This run uses the IHP SG13G2 PDK with a modified .lib file. The gates' delay, capacitance and power values were changed, so the results differ from those of the original IHP SG13G2. The other PDK files (.lef, .gds, wire RC) are unchanged.

==> src/rtl/dcache_port_if.sv <==
// Data-cache port bundle shared by the port arbiter and its environment.
//
// Groups the load-queue request, the store-queue request, the cache
// request/response channel and the completion outputs of the arbiter.
//   master : arbiter view (drives grants, cache request, completions, busy)
//   slave  : environment view (drives queue requests and cache responses)
interface dcache_port_if #(
    parameter int ADDR_WIDTH = 32,
    parameter int DATA_WIDTH = 32,
    parameter int ID_WIDTH   = 6
);
    // Load-queue head
    logic                  ld_req_valid;
    logic [ADDR_WIDTH-1:0] ld_req_addr;
    logic [ID_WIDTH-1:0]   ld_req_id;
    logic                  ld_grant;
    // Store-queue commit head
    logic                  st_req_valid;
    logic [ADDR_WIDTH-1:0] st_req_addr;
    logic [DATA_WIDTH-1:0] st_req_data;
    logic                  st_grant;
    // Cache request / response
    logic                  dc_req_valid;
    logic                  dc_req_write;
    logic [ADDR_WIDTH-1:0] dc_req_addr;
    logic [DATA_WIDTH-1:0] dc_req_data;
    logic                  dc_ready;
    logic                  dc_resp_valid;
    logic [DATA_WIDTH-1:0] dc_resp_data;
    // Completions and status
    logic                  ld_done;
    logic [DATA_WIDTH-1:0] ld_done_data;
    logic [ID_WIDTH-1:0]   ld_done_id;
    logic                  st_done;
    logic                  busy;

    modport master (
        input  ld_req_valid, ld_req_addr, ld_req_id,
        input  st_req_valid, st_req_addr, st_req_data,
        input  dc_ready, dc_resp_valid, dc_resp_data,
        output ld_grant, st_grant,
        output dc_req_valid, dc_req_write, dc_req_addr, dc_req_data,
        output ld_done, ld_done_data, ld_done_id, st_done, busy
    );

    modport slave (
        output ld_req_valid, ld_req_addr, ld_req_id,
        output st_req_valid, st_req_addr, st_req_data,
        output dc_ready, dc_resp_valid, dc_resp_data,
        input  ld_grant, st_grant,
        input  dc_req_valid, dc_req_write, dc_req_addr, dc_req_data,
        input  ld_done, ld_done_data, ld_done_id, st_done, busy
    );
endinterface

==> src/rtl/dcache_port_arbiter.sv <==
// Data-cache port arbiter.
//
// Shares a single cache port between the load-queue head (speculative loads)
// and the store-queue commit head (retired stores), with one access
// outstanding at a time. Loads are preferred unless a store has been passed
// over STARVE_LIMIT times in a row. Loads in flight during a branch
// misprediction are dropped silently; committed stores always complete.
//
// Ports:
//   clk, rst_n   : clock, asynchronous active-low reset
//   branch_miss  : single-cycle misprediction flush
//   port         : dcache_port_if.master (queue requests/grants, cache
//                  request/response, ld_done/st_done completions, busy)
module dcache_port_arbiter #(
    parameter int ADDR_WIDTH   = 32,
    parameter int DATA_WIDTH   = 32,
    parameter int ID_WIDTH     = 6,
    parameter int STARVE_LIMIT = 4
) (
    input  logic          clk,
    input  logic          rst_n,
    input  logic          branch_miss,
    dcache_port_if.master port
);

    typedef enum logic [1:0] {
        IDLE = 2'd0,
        REQ  = 2'd1,
        WAIT = 2'd2
    } state_t;

    localparam logic [3:0] STARVE_MAX = 4'(STARVE_LIMIT);

    state_t                state_r;
    state_t                state_n;
    logic [3:0]            starve_cnt_r;
    logic [3:0]            starve_cnt_n;
    logic                  squash_r;
    logic                  squash_n;

    logic                  ld_elig_s;
    logic                  st_elig_s;
    logic                  ld_grant_s;
    logic                  st_grant_s;
    logic                  resp_ld_s;
    logic                  resp_st_s;

    logic                  op_write_r;
    logic [ADDR_WIDTH-1:0] addr_r;
    logic [DATA_WIDTH-1:0] data_r;
    logic [ID_WIDTH-1:0]   id_r;
    logic                  dc_req_valid_r;
    logic                  busy_r;
    logic                  ld_done_r;
    logic [DATA_WIDTH-1:0] ld_done_data_r;
    logic [ID_WIDTH-1:0]   ld_done_id_r;
    logic                  st_done_r;

    // A load on a mispredicted path must not start, even at the flush cycle.
    assign ld_elig_s = port.ld_req_valid && !branch_miss;
    assign st_elig_s = port.st_req_valid;

    // Arbitration: only in IDLE, at most one grant, store wins once starved.
    always_comb begin
        ld_grant_s = 1'b0;
        st_grant_s = 1'b0;
        if (state_r == IDLE) begin
            if (ld_elig_s && st_elig_s) begin
                if (starve_cnt_r >= STARVE_MAX) begin
                    st_grant_s = 1'b1;
                end else begin
                    ld_grant_s = 1'b1;
                end
            end else if (ld_elig_s) begin
                ld_grant_s = 1'b1;
            end else if (st_elig_s) begin
                st_grant_s = 1'b1;
            end else begin
                ld_grant_s = 1'b0;
                st_grant_s = 1'b0;
            end
        end else begin
            ld_grant_s = 1'b0;
            st_grant_s = 1'b0;
        end
    end

    // Store aging: counts loads that jumped ahead of a waiting store.
    always_comb begin
        starve_cnt_n = starve_cnt_r;
        if (st_grant_s) begin
            starve_cnt_n = 4'd0;
        end else if (ld_grant_s && port.st_req_valid && (starve_cnt_r < STARVE_MAX)) begin
            starve_cnt_n = starve_cnt_r + 4'd1;
        end else begin
            starve_cnt_n = starve_cnt_r;
        end
    end

    // Next-state, squash tracking and completion decode.
    always_comb begin
        state_n   = state_r;
        squash_n  = squash_r;
        resp_ld_s = 1'b0;
        resp_st_s = 1'b0;
        case (state_r)
            IDLE: begin
                squash_n = 1'b0;
                if (ld_grant_s || st_grant_s) begin
                    state_n = REQ;
                end else begin
                    state_n = IDLE;
                end
            end
            REQ: begin
                if (port.dc_ready) begin
                    state_n = WAIT;
                    // Accepted in the flush cycle: let it finish, drop result.
                    if (!op_write_r && branch_miss) begin
                        squash_n = 1'b1;
                    end else begin
                        squash_n = squash_r;
                    end
                end else if (!op_write_r && branch_miss) begin
                    // Not yet accepted: withdraw the load outright.
                    state_n = IDLE;
                end else begin
                    state_n = REQ;
                end
            end
            WAIT: begin
                if (port.dc_resp_valid) begin
                    state_n  = IDLE;
                    squash_n = 1'b0;
                    if (op_write_r) begin
                        resp_st_s = 1'b1;
                    end else if (!squash_r && !branch_miss) begin
                        resp_ld_s = 1'b1;
                    end else begin
                        resp_ld_s = 1'b0;
                    end
                end else if (!op_write_r && branch_miss) begin
                    squash_n = 1'b1;
                end else begin
                    squash_n = squash_r;
                end
            end
            default: begin
                state_n  = IDLE;
                squash_n = 1'b0;
            end
        endcase
    end

    // State, aging counter and squash flag registers.
    always_ff @(posedge clk or negedge rst_n) begin
        if (!rst_n) begin
            state_r      <= IDLE;
            starve_cnt_r <= 4'd0;
            squash_r     <= 1'b0;
        end else begin
            state_r      <= state_n;
            starve_cnt_r <= starve_cnt_n;
            squash_r     <= squash_n;
        end
    end

    // Request capture on grant; fields stay stable until the next grant.
    always_ff @(posedge clk or negedge rst_n) begin
        if (!rst_n) begin
            op_write_r <= 1'b0;
            addr_r     <= '0;
            data_r     <= '0;
            id_r       <= '0;
        end else if (st_grant_s) begin
            op_write_r <= 1'b1;
            addr_r     <= port.st_req_addr;
            data_r     <= port.st_req_data;
            id_r       <= '0;
        end else if (ld_grant_s) begin
            op_write_r <= 1'b0;
            addr_r     <= port.ld_req_addr;
            data_r     <= '0;
            id_r       <= port.ld_req_id;
        end
    end

    // Registered status and completion outputs.
    always_ff @(posedge clk or negedge rst_n) begin
        if (!rst_n) begin
            dc_req_valid_r <= 1'b0;
            busy_r         <= 1'b0;
            ld_done_r      <= 1'b0;
            ld_done_data_r <= '0;
            ld_done_id_r   <= '0;
            st_done_r      <= 1'b0;
        end else begin
            dc_req_valid_r <= (state_n == REQ);
            busy_r         <= (state_n != IDLE);
            ld_done_r      <= resp_ld_s;
            st_done_r      <= resp_st_s;
            if (resp_ld_s) begin
                ld_done_data_r <= port.dc_resp_data;
                ld_done_id_r   <= id_r;
            end
        end
    end

    assign port.ld_grant     = ld_grant_s;
    assign port.st_grant     = st_grant_s;
    assign port.dc_req_valid = dc_req_valid_r;
    assign port.dc_req_write = op_write_r;
    assign port.dc_req_addr  = addr_r;
    assign port.dc_req_data  = data_r;
    assign port.ld_done      = ld_done_r;
    assign port.ld_done_data = ld_done_data_r;
    assign port.ld_done_id   = ld_done_id_r;
    assign port.st_done      = st_done_r;
    assign port.busy         = busy_r;

endmodule

==> src/flat_wrapper.sv <==
// flat-port wrapper written by rule: the top's interface ports become plain ports
module dcache_port_arbiter_flat 
#(
    parameter int ADDR_WIDTH   = 32,
    parameter int DATA_WIDTH   = 32,
    parameter int ID_WIDTH     = 6,
    parameter int STARVE_LIMIT = 4
)
  (clk, rst_n, branch_miss, port_ld_req_valid, port_ld_req_addr, port_ld_req_id, port_st_req_valid, port_st_req_addr, port_st_req_data, port_dc_ready, port_dc_resp_valid, port_dc_resp_data, port_ld_grant, port_st_grant, port_dc_req_valid, port_dc_req_write, port_dc_req_addr, port_dc_req_data, port_ld_done, port_ld_done_data, port_ld_done_id, port_st_done, port_busy);
  dcache_port_if #(.ADDR_WIDTH(ADDR_WIDTH), .DATA_WIDTH(DATA_WIDTH), .ID_WIDTH(ID_WIDTH)) port_i ();
  input  logic clk;
  input  logic rst_n;
  input  logic branch_miss;
  input wire logic [$bits(port_i.ld_req_valid)-1:0] port_ld_req_valid;
  input wire logic [$bits(port_i.ld_req_addr)-1:0] port_ld_req_addr;
  input wire logic [$bits(port_i.ld_req_id)-1:0] port_ld_req_id;
  input wire logic [$bits(port_i.st_req_valid)-1:0] port_st_req_valid;
  input wire logic [$bits(port_i.st_req_addr)-1:0] port_st_req_addr;
  input wire logic [$bits(port_i.st_req_data)-1:0] port_st_req_data;
  input wire logic [$bits(port_i.dc_ready)-1:0] port_dc_ready;
  input wire logic [$bits(port_i.dc_resp_valid)-1:0] port_dc_resp_valid;
  input wire logic [$bits(port_i.dc_resp_data)-1:0] port_dc_resp_data;
  output wire logic [$bits(port_i.ld_grant)-1:0] port_ld_grant;
  output wire logic [$bits(port_i.st_grant)-1:0] port_st_grant;
  output wire logic [$bits(port_i.dc_req_valid)-1:0] port_dc_req_valid;
  output wire logic [$bits(port_i.dc_req_write)-1:0] port_dc_req_write;
  output wire logic [$bits(port_i.dc_req_addr)-1:0] port_dc_req_addr;
  output wire logic [$bits(port_i.dc_req_data)-1:0] port_dc_req_data;
  output wire logic [$bits(port_i.ld_done)-1:0] port_ld_done;
  output wire logic [$bits(port_i.ld_done_data)-1:0] port_ld_done_data;
  output wire logic [$bits(port_i.ld_done_id)-1:0] port_ld_done_id;
  output wire logic [$bits(port_i.st_done)-1:0] port_st_done;
  output wire logic [$bits(port_i.busy)-1:0] port_busy;
  assign port_i.ld_req_valid = port_ld_req_valid;
  assign port_i.ld_req_addr = port_ld_req_addr;
  assign port_i.ld_req_id = port_ld_req_id;
  assign port_i.st_req_valid = port_st_req_valid;
  assign port_i.st_req_addr = port_st_req_addr;
  assign port_i.st_req_data = port_st_req_data;
  assign port_i.dc_ready = port_dc_ready;
  assign port_i.dc_resp_valid = port_dc_resp_valid;
  assign port_i.dc_resp_data = port_dc_resp_data;
  assign port_ld_grant = port_i.ld_grant;
  assign port_st_grant = port_i.st_grant;
  assign port_dc_req_valid = port_i.dc_req_valid;
  assign port_dc_req_write = port_i.dc_req_write;
  assign port_dc_req_addr = port_i.dc_req_addr;
  assign port_dc_req_data = port_i.dc_req_data;
  assign port_ld_done = port_i.ld_done;
  assign port_ld_done_data = port_i.ld_done_data;
  assign port_ld_done_id = port_i.ld_done_id;
  assign port_st_done = port_i.st_done;
  assign port_busy = port_i.busy;
  dcache_port_arbiter #(.ADDR_WIDTH(ADDR_WIDTH), .DATA_WIDTH(DATA_WIDTH), .ID_WIDTH(ID_WIDTH), .STARVE_LIMIT(STARVE_LIMIT)) u_core (.clk(clk), .rst_n(rst_n), .branch_miss(branch_miss), .port(port_i));
endmodule
==> config.mk <==
export PLATFORM = ihp-sg13g2
export DESIGN_NAME = dcache_port_arbiter_flat
export DESIGN_NICKNAME = d
export VERILOG_FILES = /design/src/rtl/dcache_port_if.sv /design/src/rtl/dcache_port_arbiter.sv /design/src/flat_wrapper.sv
export SDC_FILE = /design/constraint.sdc
export NUM_CORES = 1
export LEC_CHECK = 0
export BUFFER_PORTS_ARGS = -buffer_cell sg13g2_buf_2
export CAP_MARGIN = 20
export CORE_MARGIN = 24
export CORE_UTILIZATION = 48
export DETAILED_ROUTE_END_ITERATION = 12
export GPL_TIMING_DRIVEN = 0
export HOLD_SLACK_MARGIN = 0.03
export LIB_FILES = /design/modified/sg13g2_stdcell_typ_1p20V_25C.lib
export PLACE_DENSITY = 0.82
export SYNTH_ARGS = -nofsm -noshare
export SYNTH_HDL_FRONTEND = slang
export SYNTH_SLANG_ARGS = --single-unit
==> constraint.sdc <==
create_clock -name clk -period 1.2 [get_ports clk]
set_input_delay 0.12 -clock clk [delete_from_list [all_inputs] [get_ports clk]]
set_output_delay 0.12 -clock clk [all_outputs]
set_load 0.05 [all_outputs]
==> ihp-sg13g2_excerpts/config.mk <==
# Excerpt of ihp-sg13g2/config.mk
# The design's config.mk overrides what is set with ?=.
export DONT_USE_CELLS += \
sg13g2_lgcp_1 \
sg13g2_sighold \
sg13g2_slgcp_1 \
sg13g2_dfrbp_2
export MIN_ROUTING_LAYER    ?= Metal2
export MAX_ROUTING_LAYER    ?= Metal5
==> ihp-sg13g2_excerpts/tech.lef <==
# Excerpt of ihp-sg13g2/lef/sg13g2_tech.lef
LAYER Metal1
  TYPE ROUTING ;
  DIRECTION HORIZONTAL ;
  PITCH 0.42 ;
  WIDTH 0.16 ;
END Metal1
LAYER Metal2
  TYPE ROUTING ;
  DIRECTION VERTICAL ;
  PITCH 0.48 ;
  WIDTH 0.20 ;
END Metal2
LAYER Metal3
  TYPE ROUTING ;
  DIRECTION HORIZONTAL ;
  PITCH 0.42 ;
  WIDTH 0.20 ;
END Metal3
LAYER Metal4
  TYPE ROUTING ;
  DIRECTION VERTICAL ;
  PITCH 0.48 ;
  WIDTH 0.20 ;
END Metal4
LAYER Metal5
  TYPE ROUTING ;
  DIRECTION HORIZONTAL ;
  PITCH 0.42 ;
  WIDTH 0.20 ;
END Metal5
# Excerpt of ihp-sg13g2/lef/sg13g2_stdcell.lef
SITE CoreSite
  CLASS CORE ;
  SIZE 0.48 BY 3.78 ;
END CoreSite
==> ihp-sg13g2_excerpts/setRC.tcl <==
# Excerpt of ihp-sg13g2/setRC.tcl
# Resistance in kohm and capacitance in pF, per um of wire. Final timing uses extracted values instead.
set_layer_rc -layer Metal2 -resistance 2.53519E-03 -capacitance 1.69121E-04
set_layer_rc -layer Metal3 -resistance 1.54329E-03 -capacitance 1.82832E-04
set_layer_rc -layer Metal4 -resistance 6.31424E-04 -capacitance 1.66454E-04
set_layer_rc -layer Metal5 -resistance 6.84051E-04 -capacitance 8.57431E-05
set_wire_rc -signal -resistance 2.07259E-03 -capacitance 1.73072E-04
set_wire_rc -clock -resistance 2.48603E-03 -capacitance 1.44812E-04
==> ihp-sg13g2_excerpts/modified/cells.lib <==
/* modified .lib: these are not the original PDK's values */
/* An excerpt, not the whole library; the values are the modified ones that the flow read. Cells:
   for some kinds of gate, the type with the most total area after synthesis of the first run. It
   also covers part of the worst setup path after synthesis of the first run. Some of that path's
   arcs have their delay table, with only the index points near the path's slews and loads. Of an
   arc's conditions, only those that set its delay on the path are kept. Further tables are
   examples, with their first few index points only. Other cells, attributes and tables are omitted.
   */
/* /design/modified/sg13g2_stdcell_typ_1p20V_25C.lib (modified) */
library (sg13g2_stdcell_typ_1p20V_25C) {
  delay_model : table_lookup;
  capacitive_load_unit (1,pf);
  leakage_power_unit : "1pW";
  time_unit : "1ns";
  voltage_unit : "1V";
  input_threshold_pct_fall : 50;
  input_threshold_pct_rise : 50;
  nom_voltage : 1.2;
  output_threshold_pct_fall : 50;
  output_threshold_pct_rise : 50;
  slew_lower_threshold_pct_fall : 20;
  slew_lower_threshold_pct_rise : 20;
  slew_upper_threshold_pct_fall : 80;
  slew_upper_threshold_pct_rise : 80;
  power_lut_template (POWER_7x7ds1) {
    variable_1 : input_transition_time;
    variable_2 : total_output_net_capacitance;
  }
  lu_table_template (TIMING_DELAY_7x7ds1) {
    variable_1 : input_net_transition;
    variable_2 : total_output_net_capacitance;
  }
  power_lut_template (passive_POWER_7x1ds1) {
    variable_1 : input_transition_time;
  }
  cell (sg13g2_a21o_1) {
    area : 12.7008;
    pin (X) {
      direction : "output";
      function : "((A1*A2)+B1)";
      timing () {
        related_pin : "B1";
        timing_sense : positive_unate;
        timing_type : combinational;
        when : "(A1 * !A2)";
        cell_rise (TIMING_DELAY_7x7ds1) {
          index_1 ("0.174, 0.3294");
          index_2 ("0.001, 0.0234");
          values ( \
            "0.157972, 0.260438", \
            "0.201265, 0.310673" \
          );
        }
      }
    }
    pin (A1) {
      direction : "input";
      capacitance : 0.00320674;
      rise_capacitance : 0.00319778;
      fall_capacitance : 0.00321572;
    }
    pin (A2) {
      direction : "input";
      capacitance : 0.00331266;
      rise_capacitance : 0.00336464;
      fall_capacitance : 0.00326067;
    }
    pin (B1) {
      direction : "input";
      capacitance : 0.00310532;
      rise_capacitance : 0.00318123;
      fall_capacitance : 0.00302943;
    }
  }
  cell (sg13g2_a22oi_1) {
    area : 10.8486;
    cell_leakage_power : 186.079;
    pin (Y) {
      direction : "output";
      function : "!((A1*A2)+(B1*B2))";
    }
    pin (A1) {
      direction : "input";
      capacitance : 0.00366226;
      rise_capacitance : 0.00363507;
      fall_capacitance : 0.00368945;
    }
    pin (A2) {
      direction : "input";
      capacitance : 0.00365291;
      rise_capacitance : 0.00371353;
      fall_capacitance : 0.00359231;
    }
    pin (B1) {
      direction : "input";
      capacitance : 0.00358469;
      rise_capacitance : 0.00374656;
      fall_capacitance : 0.00342283;
    }
    pin (B2) {
      direction : "input";
      capacitance : 0.00355816;
      rise_capacitance : 0.00363297;
      fall_capacitance : 0.00348336;
    }
  }
  cell (sg13g2_and2_1) {
    area : 9.072;
    pin (X) {
      direction : "output";
      function : "(A*B)";
      timing () {
        related_pin : "B";
        timing_sense : positive_unate;
        timing_type : combinational;
        cell_rise (TIMING_DELAY_7x7ds1) {
          index_1 ("0.0186, 0.0966, 0.174, 0.3294");
          index_2 ("0.001, 0.0234");
          values ( \
            "0.0701558, 0.13831", \
            "0.100764, 0.1697", \
            "0.121631, 0.191753", \
            "0.151731, 0.224352" \
          );
        }
      }
    }
    pin (A) {
      direction : "input";
      capacitance : 0.00216118;
      rise_capacitance : 0.00216271;
      fall_capacitance : 0.00215963;
    }
    pin (B) {
      direction : "input";
      capacitance : 0.0021557;
      rise_capacitance : 0.00220107;
      fall_capacitance : 0.00211033;
    }
  }
  cell (sg13g2_and3_1) {
    area : 12.7008;
    cell_leakage_power : 99.7302;
    pin (X) {
      direction : "output";
      function : "(A*B*C)";
    }
    pin (A) {
      direction : "input";
      capacitance : 0.00215536;
      rise_capacitance : 0.00214931;
      fall_capacitance : 0.00216141;
    }
    pin (B) {
      direction : "input";
      capacitance : 0.00213725;
      rise_capacitance : 0.00217305;
      fall_capacitance : 0.00210145;
    }
    pin (C) {
      direction : "input";
      capacitance : 0.00214411;
      rise_capacitance : 0.00219012;
      fall_capacitance : 0.0020981;
    }
  }
  cell (sg13g2_buf_2) {
    area : 9.072;
    cell_leakage_power : 136.159;
    pin (X) {
      direction : "output";
      function : "A";
    }
    pin (A) {
      direction : "input";
      capacitance : 0.0021216;
      rise_capacitance : 0.00215703;
      fall_capacitance : 0.00208617;
    }
  }
  cell (sg13g2_buf_4) {
    area : 14.5152;
    pin (X) {
      direction : "output";
      function : "A";
      timing () {
        related_pin : "A";
        timing_sense : positive_unate;
        timing_type : combinational;
        cell_rise (TIMING_DELAY_7x7ds1) {
          index_1 ("0.0186, 0.0966");
          index_2 ("0.001, 0.0936");
          values ( \
            "0.0566902, 0.117178", \
            "0.0900496, 0.151483" \
          );
        }
      }
    }
    pin (A) {
      direction : "input";
      capacitance : 0.00299874;
      rise_capacitance : 0.00312595;
      fall_capacitance : 0.00287154;
    }
  }
  cell (sg13g2_dfrbpq_1) {
    area : 48.9888;
    cell_leakage_power : 357.361;
    pin (Q) {
      direction : "output";
      function : "IQ";
      timing () {
        related_pin : "CLK";
        timing_sense : non_unate;
        timing_type : rising_edge;
        cell_fall (TIMING_DELAY_7x7ds1) {
          index_1 ("0.0186, 0.0966, 0.174");
          index_2 ("0.0648, 0.108, 0.18");
          values ( \
            "0.231661, 0.305269, 0.427699", \
            "0.2608, 0.334291, 0.457076", \
            "0.280202, 0.353691, 0.47609" \
          );
        }
      }
    }
    pin (CLK) {
      direction : "input";
      capacitance : 0.00312974;
      rise_capacitance : 0.00335537;
      fall_capacitance : 0.0028665;
      internal_power () {
        rise_power (passive_POWER_7x1ds1) {
          index_1 ("0.0186, 0.0966");
          values ( \
            "0.0055234, 0.00533025" \
          );
        }
      }
    }
    pin (D) {
      direction : "input";
      capacitance : 0.00160417;
      rise_capacitance : 0.00159277;
      fall_capacitance : 0.00161558;
    }
    pin (RESET_B) {
      direction : "input";
      capacitance : 0.00574793;
      rise_capacitance : 0.00575915;
      fall_capacitance : 0.00573857;
    }
    ff (IQ,IQN) {
      clear : "RESET_B'";
      clocked_on : "CLK";
      next_state : "D";
    }
  }
  cell (sg13g2_inv_1) {
    area : 5.4432;
    cell_leakage_power : 61.7431;
    pin (Y) {
      direction : "output";
      function : "!(A)";
    }
    pin (A) {
      direction : "input";
      capacitance : 0.0026954;
      rise_capacitance : 0.00274405;
      fall_capacitance : 0.00264677;
    }
  }
  cell (sg13g2_inv_2) {
    area : 7.2576;
    pin (Y) {
      direction : "output";
      function : "!(A)";
      timing () {
        related_pin : "A";
        timing_sense : negative_unate;
        timing_type : combinational;
        cell_rise (TIMING_DELAY_7x7ds1) {
          index_1 ("0.0186, 0.0966, 0.174, 0.3294");
          index_2 ("0.0468, 0.078");
          values ( \
            "0.118866, 0.179844", \
            "0.17867, 0.242093", \
            "0.225748, 0.296782", \
            "0.299043, 0.388534" \
          );
        }
      }
    }
    pin (A) {
      direction : "input";
      capacitance : 0.00533439;
      rise_capacitance : 0.00542982;
      fall_capacitance : 0.00523895;
    }
  }
  cell (sg13g2_mux2_1) {
    area : 18.144;
    cell_leakage_power : 293.143;
    pin (X) {
      direction : "output";
      function : "(!S*A0)+(S*A1)";
      timing () {
        related_pin : "A0";
        timing_sense : positive_unate;
        timing_type : combinational;
        cell_rise (TIMING_DELAY_7x7ds1) {
          index_1 ("0.0186, 0.0966, 0.174");
          index_2 ("0.001, 0.0234, 0.039");
          values ( \
            "0.0653205, 0.123709, 0.160411", \
            "0.0946831, 0.153347, 0.190128", \
            "0.114664, 0.174066, 0.210966" \
          );
        }
      }
      internal_power () {
        related_pin : "S";
        rise_power (POWER_7x7ds1) {
          index_1 ("0.0186, 0.0966");
          index_2 ("0.001, 0.0234");
          values ( \
            "0.00471992, 0.00491783", \
            "0.00467242, 0.0048603" \
          );
        }
      }
    }
    pin (A0) {
      direction : "input";
      capacitance : 0.00269713;
      rise_capacitance : 0.00273832;
      fall_capacitance : 0.00265594;
    }
    pin (A1) {
      direction : "input";
      capacitance : 0.00279807;
      rise_capacitance : 0.00283909;
      fall_capacitance : 0.00275705;
    }
    pin (S) {
      direction : "input";
      capacitance : 0.0048988;
      rise_capacitance : 0.00494369;
      fall_capacitance : 0.00485391;
    }
  }
  cell (sg13g2_nand2_1) {
    area : 7.2576;
    cell_leakage_power : 60.1217;
    pin (Y) {
      direction : "output";
      function : "!(A*B)";
      internal_power () {
        related_pin : "B";
        rise_power (POWER_7x7ds1) {
          index_1 ("0.0186, 0.0966");
          index_2 ("0.001, 0.0234");
          values ( \
            "0.00109335, 0.00117604", \
            "0.00100784, 0.00109974" \
          );
        }
      }
    }
    pin (A) {
      direction : "input";
      capacitance : 0.00352083;
      rise_capacitance : 0.00357172;
      fall_capacitance : 0.00346995;
    }
    pin (B) {
      direction : "input";
      capacitance : 0.00363331;
      rise_capacitance : 0.00377716;
      fall_capacitance : 0.00348944;
    }
  }
  cell (sg13g2_nand2_2) {
    area : 10.8864;
    pin (Y) {
      direction : "output";
      function : "!(A*B)";
      timing () {
        related_pin : "B";
        timing_sense : negative_unate;
        timing_type : combinational;
        cell_fall (TIMING_DELAY_7x7ds1) {
          index_1 ("0.0186, 0.0966, 0.174");
          index_2 ("0.001, 0.0468");
          values ( \
            "0.0479619, 0.190455", \
            "0.0820184, 0.243319", \
            "0.101139, 0.288435" \
          );
        }
      }
    }
    pin (A) {
      direction : "input";
      capacitance : 0.00682178;
      rise_capacitance : 0.00693475;
      fall_capacitance : 0.00670882;
    }
    pin (B) {
      direction : "input";
      capacitance : 0.00697002;
      rise_capacitance : 0.00726182;
      fall_capacitance : 0.00667822;
    }
  }
  cell (sg13g2_nor2_2) {
    area : 10.8864;
    pin (Y) {
      direction : "output";
      function : "!(A+B)";
      timing () {
        related_pin : "B";
        timing_sense : negative_unate;
        timing_type : combinational;
        cell_rise (TIMING_DELAY_7x7ds1) {
          index_1 ("0.174, 0.3294");
          index_2 ("0.001, 0.0234");
          values ( \
            "0.0807898, 0.210097", \
            "0.0998301, 0.266496" \
          );
        }
      }
    }
    pin (A) {
      direction : "input";
      capacitance : 0.00551315;
      rise_capacitance : 0.00546972;
      fall_capacitance : 0.00555659;
    }
    pin (B) {
      direction : "input";
      capacitance : 0.0053241;
      rise_capacitance : 0.00546356;
      fall_capacitance : 0.00518463;
    }
  }
  cell (sg13g2_nor3_1) {
    area : 9.072;
    cell_leakage_power : 110.298;
    pin (Y) {
      direction : "output";
      function : "!(A+B+C)";
    }
    pin (A) {
      direction : "input";
      capacitance : 0.00286043;
      rise_capacitance : 0.00282162;
      fall_capacitance : 0.00289923;
    }
    pin (B) {
      direction : "input";
      capacitance : 0.00287115;
      rise_capacitance : 0.00286202;
      fall_capacitance : 0.00288029;
    }
    pin (C) {
      direction : "input";
      capacitance : 0.00275382;
      rise_capacitance : 0.00282737;
      fall_capacitance : 0.00268027;
    }
  }
  cell (sg13g2_o21ai_1) {
    area : 9.072;
    cell_leakage_power : 168.431;
    pin (Y) {
      direction : "output";
      function : "!((A1+A2)*B1)";
      timing () {
        related_pin : "A1";
        timing_sense : negative_unate;
        timing_type : combinational;
        cell_rise (TIMING_DELAY_7x7ds1) {
          index_1 ("0.0186, 0.0966");
          index_2 ("0.001, 0.0234");
          values ( \
            "0.0969202, 0.324259", \
            "0.138255, 0.371246" \
          );
        }
      }
    }
    pin (A1) {
      direction : "input";
      capacitance : 0.00394471;
      rise_capacitance : 0.00405309;
      fall_capacitance : 0.00383634;
    }
    pin (A2) {
      direction : "input";
      capacitance : 0.0039085;
      rise_capacitance : 0.00412722;
      fall_capacitance : 0.00368978;
    }
    pin (B1) {
      direction : "input";
      capacitance : 0.00375527;
      rise_capacitance : 0.00386056;
      fall_capacitance : 0.00364998;
    }
  }
}
Results with the modified .lib:
# Cells and area after synthesis of the first run, for the excerpt's cell types
# synth_cells_by_type
cell_type	count	total_area_um2
dfrbpq_1	119	5829.7
mux2_1	39	707.6
nand2_1	97	704.0
o21ai_1	40	362.9
inv_1	42	228.6
buf_2	11	99.8
buf_4	5	72.6
a22oi_1	6	65.1
nor3_1	5	45.4
a21o_1	3	38.1
and3_1	2	25.4
nand2_2	1	10.9
nor2_2	1	10.9
and2_1	1	9.1
inv_2	1	7.3
other types (7)	91	803.8
total	464	9021.0

# Slew, load and delay along the worst setup path after synthesis of the first run
# OpenSTA, ideal clock, no wires.
# synth_launch
kind	register -> register
launch_clock_arrival_ns	0.0000
# synth_path_arcs
cell_type	pins	edges	in_slew_ns	fanout	load_pF	arc_delay_ns
dfrbpq_1	CLK->Q	rise->fall	0.0000	7	0.0733	0.2391
nor2_2	B->Y	fall->rise	0.1750	5	0.0148	0.1610
and2_1	B->X	rise->rise	0.1348	1	0.0031	0.1176
buf_4	A->X	rise->rise	0.0294	10	0.0365	0.0845
nand2_2	B->Y	rise->fall	0.0425	6	0.0212	0.1239
inv_2	A->Y	fall->rise	0.1135	3	0.0567	0.2096
a21o_1	B1->X	rise->rise	0.1853	1	0.0016	0.1638
# synth_capture
arrival_time_ns	1.0996
required_time_ns	1.1057
path_slack_ns	0.0061

Results with the modified .lib:
==> impl_results.md, run 1 <==
- DR vias/cell: between 5 and 6
- Final Cycle Share: between 90% and 100%
- Reg-to-Reg End: u_core.port.dc_req_addr[16]$_DFFE_PN0P_
- Mapped Cells: ~460
- Routed WL: approximately 31000 um
- Sw power: 6.72 mW
- Delay-heaviest family, CP: simple AND/OR/NAND/NOR gates
- Layout area overhead: 59.2%
- Primary FF master, synth: dfrbpq_1
- R2r setup slk: ~0.041 ns
- Slew @ Worst Pin: 0.243 ns
- Largest net degree at the start of global routing: 17
- Multiplexer area fraction after synthesis: 7.84%
- Hold crit path type: in -> reg
- Hold Crit Start: port_ld_req_addr[1]
- Placed cells: approximately 760
- # port buffers: 249
- Worst path slowest cell: nand3_1
- DR iter-0 viols: between 400 and 500
- H-Tree Depth: 5
- Core ar.: roughly 18000 um^2
- # Taps: 0
- Worst reg2reg startpoint: u_core.state_r[1]$_DFF_PN0_
- # IOs: 250
- Total iterations of the first detailed-routing run: 4
- Worst Hold Path Cells: 3
- CP Class: reg -> reg
- CP max FO: 8
- Num rows: 35
- DRT antenna net count: 0
- Cell taking the most area after synthesis: dfrbpq_1
- Crit path from: u_core.state_r[1]$_DFF_PN0_
- Ranking of synthesized cells by area: dfrbpq_1 65%, mux2_1 7.8%, nand2_1 7.8%
- Wirelength per Cell: around 34 um
- Post-route insts no fill: 924
- First-pass GRT wire length: around 43000 um
- CP Launch Type: flip-flop
- CTS Buf Count: between 40 and 50
- Final Skew: roughly 0.015 ns
- Vias: 5406
- Crit path required time: ~1.4 ns
- Pleak: 365 nW
- GRT Overall Usage: about 11%
- Cell area after synthesis: ~9000 um^2
- Status: finished, violations left
- Compound-Gate Fraction of Synth Area: roughly 5.4%
- Main combinational cell family by area after synthesis: simple AND/OR/NAND/NOR gates
- Cell Chain, Critical Path: buf_8 > nor2_2 > and2_1 > buf_8 > buf_16 > buf_2 > buf_1 > nand3_1 > nand3_1
- RSZ-0062 raised after global routing: true
- F_max: 862 MHz
- Vias in the first global route: 5292
- Clk pwr share: between 20% and 30%
- YS warnings: 1
- Sequential share of power: 32.4%
- Worst endpoint data arrival time: 1.36 ns
- Syn avg cell area: 19.4 um^2
- Layout cell share with drive strength beyond 1: between 30% and 40%
- CP Buf/Inv Count: 5
- CP Capture Type: flip-flop
- Share of the synthesized area in the top cell type: between 60 and 70%
- Comb pwr share: between 40% and 50%
- Minimum clock period: 1.16 ns
- Endpoints failing hold: 0
- Max-slew violations: 0
- Max-fanout violation count: 1
- CP max stage delay: ~0.21 ns
- Post-synthesis xor/xnor area fraction: 0%
- Syn Nets: 605
- Max cap viols: 0
- Initial antenna violation count: 0
- Clock net sink count: 119
- CTS tree: built
- Number of synthesized register bits: around 120
- Latest clock arrival within the worst-skew pair: 0.31 ns
- Clock transition at the registers of the reported paths: approximately 0.030 ns
- Hold EP: u_core.port.dc_req_addr[1]$_DFFE_PN0P_
- Register area share after synthesis: between 60 and 70%
- Failing checks: fanout limit
- Synth cell count leaders: 119 x dfrbpq_1, 97 x nand2_1, 68 x nand3_1
- Simple-gate share of the synthesized area: around 17%
- Root Buffer: buf_4
- Pwr Density: around 1000 nW/um^2
- # setup viols final: 0
- Gpl congestion: approximately 0.6
- CTS max path bufs: 3
- Die W: about 190 um
- Die outline height: 185 um
- Full die area: around 34000 um^2
- GR Overflow Total: 0
- DP HPWL: 20200 um
- Synth unique cells: 22
- Ant. Diodes: 0
- Max-slew headroom: between 90% and 100%
- Fin nets: ~1100
- Initial Utilization: between 40% and 50%
- Switching fraction of total power: a little under half
- VDD IR max: about 9500 uV
- Setup TNS: 0 ns
- Cell-internal power: ~7.6 mW
- Fin util: between 70% and 80%
- Residual DRC count: 0
- Most instantiated library cell after synthesis: dfrbpq_1
- Worst R2R Path Depth: 9
layout by cell type (no fill, tap or decap):
master,n
a22oi_1,6
nor2b_1,1
nor2b_2,2
and2_1,1
o21ai_1,40
inv_2,1
nor2_1,3
nand2b_1,2
buf_4,49
dfrbpq_2,1
nand2_1,92
a21oi_1,2
a21o_1,3
dfrbpq_1,118
nor2_2,1
buf_16,1
buf_8,21
dlygate4sd3_1,88
nor3_1,4
nand3_1,68
mux2_1,39
inv_1,42
and3_1,2
nor3_2,1
nand2_2,6
buf_1,57
buf_2,273
per-layer routing:
metal	vias to the layer above	GRT usage (%)	wire length, um
Metal1	2543	-	-
Metal2	2599	31.2	17300
Metal3	262	15.8	12000
Metal4	2	0.674	2030
Metal5	-	0	1
power groups by stage:
stage / sequential, mW / combinational [mW] / clock [mW]
6_report: 4.63 / 6.48 / 3.19
3_5_place_dp: 4.54 / 5.95 / 0
2_1_floorplan: 7.13 / 1.23 / 0
4_1_cts: 4.55 / 6.18 / 3.11
5_1_grt: 4.75 / 6.84 / 3.41
3_3_place_gp: 4.48 / 5.74 / 0
worst register-to-register path, stage by stage, from the launching register on:
cell      delay (ns)
dfrbpq_1        0.14
buf_8           0.06
nor2_2          0.07
and2_1          0.12
buf_8           0.06
buf_16          0.05
buf_2           0.07
buf_1           0.15
nand3_1         0.21
nand3_1         0.12
how the worst max path moves through the flow:
| stage | to | slack, ns | cells after the start |
|---|---|---|---|
| after floorplan | u_core.port.dc_req_write$_DFFE_PN0P_ | 0.006 | 6 |
| after global placement | u_core.port.ld_done_data[9]$_DFFE_PN0P_ | -0.30 | 1 |
| after detailed placement | u_core.port.dc_req_data[10]$_DFFE_PN0P_ | -0.25 | 8 |
| after CTS | u_core.port.dc_req_data[21]$_DFFE_PN0P_ | 0.007 | 10 |
| after global routing | u_core.port.ld_done_data[11]$_DFFE_PN0P_ | -0.04 | 8 |
| final | u_core.port.dc_req_addr[16]$_DFFE_PN0P_ | 0.04 | 9 |
sequential cells by signal, indices dropped and copies added, names as in the netlist:
register and flops:
u_core.squash_r 1, u_core.id_r 6, u_core.port.dc_req_write 1, u_core.port.st_done 1
u_core.port.busy 1, u_core.port.ld_done_id 6, u_core.port.dc_req_addr 32, u_core.state_r 2
u_core.port.ld_done_data 32, u_core.port.ld_done 1, u_core.starve_cnt_r 4, u_core.port.dc_req_data 32
cells by family (layout without fill, tap and decap cells):
logic type | after synthesis | after routing
mux | 39 | 39
simple gates | 183 | 183
compound gates | 51 | 51
flops | 119 | 119
buf+inv | 72 | 532
cell type report:
class / instances / area, um^2
inverter: 43 / 236
clock buffer: 58 / 987
buffer: 29 / 288
fill: 641 / 3740
multi-input combinational: 273 / 2710
timing repair buffer: 402 / 4300
sequential: 119 / 5830
metrics by stage:
stage	hold slack (ns)	cell area [um^2]	total power [mW]	setup slack, ns
2_1_floorplan	0.195	9020	8.36	0.00613
3_3_place_gp	0.239	11300	10.2	-0.302
3_5_place_dp	0.241	11600	10.5	-0.250
4_1_cts	0.0302	14100	13.8	0.00672
5_1_grt	0.0337	14400	15.0	-0.0375
6_report	0.0381	14400	14.3	0.0405
what timing repair did:
item,in CTS,in global routing
gates resized for setup,15,28
hold endpoints to repair,83,5
pin swaps,4,6
setup endpoints to repair,70,76
hold buffers,83,5
setup buffers,7,12
Note: power is estimated with default switching activity, not from simulation.
==> run 2, diff against run 1 <==
ABC_AREA = 1   (was not set)
CORE_UTILIZATION = 49   (was 48)
PLACE_DENSITY = 0.81   (was 0.82)
Results with the modified .lib:
==> run 2 against run 1 <==
- synthesized area rose by 11%
- clock power increased by 60%
- the run still ends with fanout limit unresolved
- die area up 6.4%
- synthesized cell count rose by 30%
- power grew 15%
- wire length fell by 2.8%
- fmax up 1.1%
- worst setup slack better by 0.012 ns
- via count grew 3.0%
- sequential power down 3%
==> impl_results.md, run 2 <==
- Fin nets: 1151 (was 1058)
- # port buffers: 249 (unchanged)
- Failing checks: fanout limit (unchanged)
- Ranking of synthesized cells by area: dfrbpq_1 58%, inv_1 7.2%, mux2_1 6.9% (was dfrbpq_1 65%, mux2_1 7.8%, nand2_1 7.8%)
- Number of synthesized register bits: 119 (unchanged)
- Setup TNS: 0 ns (unchanged)
- Max cap viols: 0 (unchanged)
- H-Tree Depth: 5 (unchanged)
- Endpoints failing hold: 0 (unchanged)
- DRT antenna net count: 0 (unchanged)
- F_max: 872 MHz (was 862 MHz)
- Number of cells on the critical path: 10 (was 9)
- # IOs: 250 (unchanged)
- Comb pwr share: 41.6% (was 45.4%)
- Pleak: 424 nW (was 365 nW)
- Max-fanout violation count: 1 (unchanged)
- Cell-internal power: 9.37 mW (was 7.58 mW)
- Most instantiated library cell after synthesis: inv_1 (was dfrbpq_1)
- R2r setup slk: 0.05 ns (was 0.04 ns)
- Critical Path Sink: u_core.port.ld_done_data[26]$_DFFE_PN0P_ (was u_core.port.dc_req_addr[16]$_DFFE_PN0P_)
- Root Buffer: buf_8 (was buf_4)
- Hold Crit Start: port_st_req_data[17] (was port_ld_req_addr[1])
- Minimum clock period: 1.15 ns (was 1.16 ns)
- Most common cell after layout, fill and taps aside: buf_2 (unchanged)
- GR Overflow Total: 0 (unchanged)
- Layout area overhead: 52.4% (was 59.2%)
- RSZ-0062 raised after global routing: true (unchanged)
- Register area share after synthesis: 58.2% (was 64.6%)
- Ant. Diodes: 0 (unchanged)
- Core ar.: 19900 um^2 (was 18100 um^2)
- CTS tree: built (unchanged)
- Cell taking the most area after synthesis: dfrbpq_1 (unchanged)
- Post-route setup slack: 0.0530 ns (was 0.0405 ns)
- Vias in the first global route: 5528 (was 5292)
- Final Skew: 0.00603 ns (was 0.0148 ns)
- Full die area: 36500 um^2 (was 34300 um^2)
- Status: finished, violations left (unchanged)
- Worst endpoint data arrival time: 1.31 ns (was 1.36 ns)
- CTS max path bufs: 3 (unchanged)
- Max-slew violations: 0 (unchanged)
- Reg-to-Reg End: u_core.port.ld_done_data[26]$_DFFE_PN0P_ (was u_core.port.dc_req_addr[16]$_DFFE_PN0P_)
- Delay-heaviest family, CP: buffers and inverters (was simple AND/OR/NAND/NOR gates)
- Slew @ Worst Pin: 0.230 ns (was 0.243 ns)
- CP Capture Type: flip-flop (unchanged)
- Cell Chain, Critical Path: buf_1 > inv_2 > nand3_1 > buf_1 > nor3_2 > buf_2 > buf_4 > buf_4 > buf_4 > mux2_1 (was buf_8 > nor2_2 > and2_1 > buf_8 > buf_16 > buf_2 > buf_1 > nand3_1 > nand3_1)
- Clock net sink count: 119 (unchanged)
- Num rows: 37 (was 35)
- Initial antenna violation count: 0 (unchanged)
- Hold crit path type: in -> reg (unchanged)
- Largest net degree at the start of global routing: 17 (unchanged)
- Switching fraction of total power: 42.9% (was 47.0%)
- Sw power: 7.05 mW (was 6.72 mW)
- CP Buf/Inv Count: 7 (was 5)
- Crit path from: u_core.state_r[0]$_DFF_PN0_ (was u_core.state_r[1]$_DFF_PN0_)
- Syn avg cell area: 16.6 um^2 (was 19.4 um^2)
- Clk pwr share: 31.1% (was 22.3%)
- DR iter-0 viols: 352 (was 419)
- Most frequent cells in the layout: 272 x buf_2, 132 x inv_1, 117 x dfrbpq_1 (was 273 x buf_2, 118 x dfrbpq_1, 92 x nand2_1)
- Layout cell share with drive strength beyond 1: 36.5% (was 38.5%)
- CP Class: reg -> reg (unchanged)
- Fin util: 76.5% (was 79.3%)
- Mapped Cells: 605 (was 464)
- Max-slew headroom: 90.8% (was 90.3%)
- Total iterations of the first detailed-routing run: 4 (unchanged)
- Worst path slowest cell: mux2_1 (was nand3_1)
- Gpl congestion: 0.584 (was 0.601)
- # Taps: 0 (unchanged)
- Pre-CTS WS: -0.267 ns (was -0.250 ns)
- Share of the synthesized area in the top cell type: 58.2% (was 64.6%)
- Die outline height: 191 um (was 185 um)
- Worst reg2reg startpoint: u_core.state_r[0]$_DFF_PN0_ (was u_core.state_r[1]$_DFF_PN0_)
- Placed Area: 12700 um^2 (was 11600 um^2)
- Crit path required time: 1.36 ns (was 1.40 ns)
- CTS Buf Count: 49 (unchanged)
- Sequential share of power: 27.3% (was 32.4%)
- Vias: 5568 (was 5406)
- GRT Overall Usage: 10.8% (was 11.5%)
- Final Cycle Share: 95.6% (was 96.6%)
- CP max stage delay: 0.15 ns (was 0.21 ns)
- VDD IR max: 15800 uV (was 9520 uV)
- Worst R2R Path Depth: 10 (was 9)
- Initial Utilization: 50.2% (was 49.8%)
- Cell area after synthesis: 10000 um^2 (was 9020 um^2)
- # setup viols final: 0 (unchanged)
- CP Launch Type: flip-flop (unchanged)
- Syn Nets: 746 (was 605)
- Synth cell count leaders: 132 x inv_1, 119 x dfrbpq_1, 72 x nor3_1 (was 119 x dfrbpq_1, 97 x nand2_1, 68 x nand3_1)
- Die W: 191 um (was 185 um)
- Residual DRC count: 0 (unchanged)
- Pwr Density: 1080 nW/um^2 (was 995 nW/um^2)
- Clock transition at the registers of the reported paths: 0.02 ns (was 0.03 ns)
- DR vias/cell: 5.47 (was 5.85)
- Final cell area excluding filler cells: 15300 um^2 (was 14400 um^2)
- DP HPWL: 21600 um (was 20200 um)
- YS warnings: 1 (unchanged)
- Primary FF master, synth: dfrbpq_1 (unchanged)
- CP dominant cell by count: buf_4
- Synth unique cells: 23 (was 22)
- Routed WL: 30500 um (was 31400 um)
- First-pass GRT wire length: 43100 um (was 42800 um)
- Wirelength per Cell: 30.0 um (was 33.9 um)
- CP max FO: 8 (unchanged)
- Latest clock arrival within the worst-skew pair: 0.26 ns (was 0.31 ns)
-- run 2: cell count changes after synthesis, sizes merged, moves of 7 or more --
cell | before | now
buf | 29 | 36
nor2 | 4 | 55
or3 | 0 | 32
nand3 | 68 | 2
nand2 | 98 | 69
inv | 43 | 134
nor3 | 5 | 73
-- run 2: area by class of cell --
| class | instances | area, um^2 |
|---|---|---|
| Multi-Input combinational cell | 316 | 3200 |
| Timing Repair Buffer | 356 | 3500 |
| Inverter | 134 | 733 |
| Buffer | 34 | 350 |
| Clock buffer | 58 | 1630 |
| Sequential cell | 119 | 5830 |
| Fill cell | 809 | 4680 |
-- run 2: tightest hold or removal path: cells and delay by family --
kind                   cells  cell delay (ns)
AO/OA/AOI/OAI              1             0.06
buffers and inverters      1             0.05
AND/OR/NAND/NOR            1             0.04
-- run 2: cells by family after synthesis --
family / share of synthesized area, %
compound gates: 3.39
buf+inv: 10.5
flops: 58.2
mux: 6.88
simple gates: 21.0
-- run 2: worst min path at each step --
stage,end,cells past startpoint
after global placement,u_core.starve_cnt_r[3]$_DFFE_PN0P_,1
after global routing,u_core.port.dc_req_data[7]$_DFFE_PN0P_,3
after floorplan,u_core.id_r[0]$_DFFE_PN0P_,0
final,u_core.port.dc_req_data[17]$_DFFE_PN0P_,3
after CTS,u_core.port.dc_req_data[12]$_DFFE_PN0P_,3
after detailed placement,u_core.port.ld_done_data[24]$_DFFE_PN0P_,1
-- run 2: routing by layer --
layer / track usage (%) / up-vias / wire length [um]
Metal5: 0 / - / 26
Metal4: 0.319 / 3 / 1490
Metal1: - / 2787 / -
Metal3: 14.6 / 191 / 11600
Metal2: 30.2 / 2587 / 17400
-- run 2: stage by stage --
stage / power [mW] / hold WS, ns / instances
finish: 16.4 / 0.0479 / 1017
global route: 17.3 / 0.0358 / 1017
CTS: 16.2 / 0.0407 / 1012
detailed placement: 10.9 / 0.241 / 908
global placement: 10.6 / 0.236 / 854
floorplan: 8.62 / 0.195 / 605
-- run 2: timing repair --
action,CTS,global route
endpoints found under the setup margin,73,86
hold endpoints to repair,32,0
hold buffers,32,0
setup buffers,14,10
gates resized for setup,27,36
pin swaps,3,3
-- run 2: power by group through the flow --
stage                     combinational [mW]  clock (mW)  sequential, mW
after CTS                               6.63        5.10            4.45
after global placement                  6.17           0            4.39
after detailed placement                6.42           0            4.44
final                                   6.84        5.10            4.49
after floorplan                         1.65           0            6.97
after global routing                    7.30        5.33            4.62
==> run 3, diff against run 2 <==
PLACE_DENSITY = 0.88   (was 0.81)
Results with the modified .lib:
==> run 3 against run 2 <==
- the run still ends with fanout limit unresolved
- wire length increased by 5.5%
- power is 1.2% higher
- via count grew 2.5%
- clock-buffer cell count did not move
- fmax is 0.30% lower
- non-clock buffer count down 10
- final area fell by 0.15%
- sequential power is 0.9% higher
- sequential share of layout area up 0.059 points
- register-to-register slack about the same
- critical endpoint is now u_core.port.dc_req_addr[3]$_DFFE_PN0P_
- largest cell class unchanged
- largest power group unchanged
- highest routed layer is now Metal4
==> impl_results.md, run 3 (same netlist as run 2, synthesis figures left out) <==
- Most frequent cells in the layout: 270 x buf_2, 132 x inv_1, 117 x dfrbpq_1 (was 272 x buf_2, 132 x inv_1, 117 x dfrbpq_1)
- Failing checks: fanout limit (unchanged)
- Vias: 5708 (was 5568)
- Wirelength per Cell: 31.9 um (was 30.0 um)
- Clock transition at the registers of the reported paths: 0.02 ns (about the same)
- # setup viols final: 0 (unchanged)
- GRT Overall Usage: 11.4% (was 10.8%)
- VDD IR max: 16800 uV (was 15800 uV)
- Fin nets: 1141 (was 1151)
- CP max FO: 8 (unchanged)
- Status: finished, violations left (unchanged)
- Hold Crit Start: port_st_req_data[24] (was port_st_req_data[17])
- DR vias/cell: 5.67 (was 5.47)
- Max-slew headroom: 90.8% (about the same)
- CTS tree: built (unchanged)
- Register Area: 5830 um^2 (unchanged)
- CP Capture Type: flip-flop (unchanged)
- Routed WL: 32200 um (was 30500 um)
- Total power: 16.6 mW (was 16.4 mW)
- Metal2 WL: 17900 um (was 17400 um)
- Worst R2R Path Depth: 8 (was 10)
- CP Launch Type: flip-flop (unchanged)
- Worst Hold Path Cells: 3 (unchanged)
- # IOs: 250 (unchanged)
- Metal4 routed WL: 2000 um (was 1490 um)
- Crit path from: u_core.starve_cnt_r[2]$_DFFE_PN0P_ (was u_core.state_r[0]$_DFF_PN0_)
- Most common cell after layout, fill and taps aside: buf_2 (unchanged)
- Multi-input logic area: 3240 um^2 (was 3200 um^2)
- Die outline height: 191 um (unchanged)
- Worst endpoint data arrival time: 1.29 ns (was 1.31 ns)
- Vias in the first global route: 5683 (was 5528)
- Final hold slack: 0.0421 ns (was 0.0479 ns)
- Root Buffer: buf_8 (unchanged)
- Slew @ Worst Pin: 0.230 ns (about the same)
- Endpoints failing hold: 0 (unchanged)
- # Taps: 0 (unchanged)
- Full die area: 36500 um^2 (unchanged)
- Total iterations of the first detailed-routing run: 5 (was 4)
- Latest clock arrival within the worst-skew pair: 0.26 ns (about the same)
- First-pass GRT wire length: 45500 um (was 43100 um)
- Gpl congestion: 0.592 (was 0.584)
- Post-route setup slack: 0.0495 ns (was 0.0530 ns)
- Max-slew violations: 0 (unchanged)
- Core ar.: 19900 um^2 (unchanged)
- R2r setup slk: 0.05 ns (about the same)
- GR Overflow Total: 0 (unchanged)
- Max cap viols: 0 (unchanged)
- CTS Buf Count: 49 (unchanged)
- DRT antenna net count: 0 (unchanged)
- DR iter-0 viols: 368 (was 352)
- CTS max path bufs: 3 (unchanged)
- Hold EP: u_core.port.dc_req_data[24]$_DFFE_PN0P_ (was u_core.port.dc_req_data[17]$_DFFE_PN0P_)
- Num rows: 37 (unchanged)
- Layout area overhead: 52.1% (was 52.4%)
- Metal3 routed WL: 12200 um (was 11600 um)
- Residual DRC count: 0 (unchanged)
- Layout cell share with drive strength beyond 1: 37.9% (was 36.5%)
- Die W: 191 um (unchanged)
- Final Cycle Share: 95.9% (was 95.6%)
- Crit path required time: 1.34 ns (was 1.36 ns)
- Pre-CTS WS: -0.230 ns (was -0.267 ns)
- Final Skew: 0.00526 ns (was 0.00603 ns)
- Hold crit path type: in -> reg (unchanged)
- Fill count: 763 (was 809)
- DP HPWL: 22100 um (was 21600 um)
- Reg-to-Reg End: u_core.port.dc_req_addr[3]$_DFFE_PN0P_ (was u_core.port.ld_done_data[26]$_DFFE_PN0P_)
- Placed Area: 12700 um^2 (about the same)
- Worst reg2reg startpoint: u_core.starve_cnt_r[2]$_DFFE_PN0P_ (was u_core.state_r[0]$_DFF_PN0_)
- Largest net degree at the start of global routing: 17 (unchanged)
- Initial antenna violation count: 0 (unchanged)
- H-Tree Depth: 5 (unchanged)
- Pleak: 440 nW (was 424 nW)
- # port buffers: 249 (unchanged)
- F_max: 869 MHz (was 872 MHz)
- Initial Utilization: 50.2% (unchanged)
- Final cell area excluding filler cells: 15200 um^2 (was 15300 um^2)
- Clock net sink count: 119 (unchanged)
- Max-fanout violation count: 1 (unchanged)
- Pwr Density: 1090 nW/um^2 (was 1080 nW/um^2)
- CP Class: reg -> reg (unchanged)
- Ant. Diodes: 0 (unchanged)
- Minimum clock period: 1.15 ns (about the same)
run 3: changes by cell type in the layout (fill, tap and decap cells not counted), sizes merged:
cell,before,now
dlygate4sd3,32,29
buf,416,409
run 3: what timing repair did:
item / 4_1_cts / 5_1_grt
setup endpoints to repair: 68 / 87
setup buffers: 7 / 8
gates resized for setup: 28 / 48
endpoints found under the hold margin: 28 / 1
pin swaps: 4 / 10
hold buffers: 28 / 1
run 3: critical path, cell delays in order, from the launching register on:
cell and delay, ns:
dfrbpq_1 0.13, or2_1 0.11, nor2_2 0.13, buf_1 0.09
buf_1 0.08, buf_1 0.15, nor3_2 0.08, nor2_2 0.12
nand2_2 0.15
run 3: how the worst max path moves through the flow:
stage,end,slack (ns),depth (start not counted)
floorplan,u_core.port.ld_done_data[17]$_DFFE_PN0P_,0.14,6
global placement,u_core.port.dc_req_addr[11]$_DFFE_PN0P_,-0.33,1
detailed placement,u_core.port.ld_done_data[24]$_DFFE_PN0P_,-0.23,8
CTS,u_core.port.dc_req_addr[2]$_DFFE_PN0P_,0.002,10
global route,u_core.port.dc_req_addr[3]$_DFFE_PN0P_,-0.02,8
finish,u_core.port.dc_req_addr[3]$_DFFE_PN0P_,0.05,8
run 3: layout make-up:
type                    instances  area share, %
flip-flops and latches        119           38.3
repair buffers                345           22.5
multi-input cells             316           21.3
clock buffers                  58           10.7
inverters                     134           4.81
plain buffers                  35           2.36
run 3: metrics by stage:
| stage | std cells | setup TNS, ns | utilization (%) |
|---|---|---|---|
| 2_1_floorplan | 605 | 0 | - |
| 3_3_place_gp | 854 | -35.56 | 61.6 |
| 3_5_place_dp | 906 | -7.36 | 63.5 |
| 4_1_cts | 999 | 0 | 74.9 |
| 5_1_grt | 1007 | -0.0166 | 76.4 |
| 6_report | 1007 | 0 | 76.4 |
run 3: power breakdown:
group | switching [mW] | internal [mW] | total, mW
registers | 0.602 | 3.93 | 4.53
clock network | 1.57 | 3.57 | 5.15
logic | 5.06 | 1.89 | 6.95
run 3: layer usage:
| layer | track usage [%] | part of all wire (%) | vias to the layer above |
|---|---|---|---|
| Metal5 | 0 | 0 | - |
| Metal4 | 0.798 | 6.2 | 0 |
| Metal3 | 15.3 | 38 | 238 |
| Metal2 | 31.4 | 56 | 2697 |
| Metal1 | - | - | 2773 |
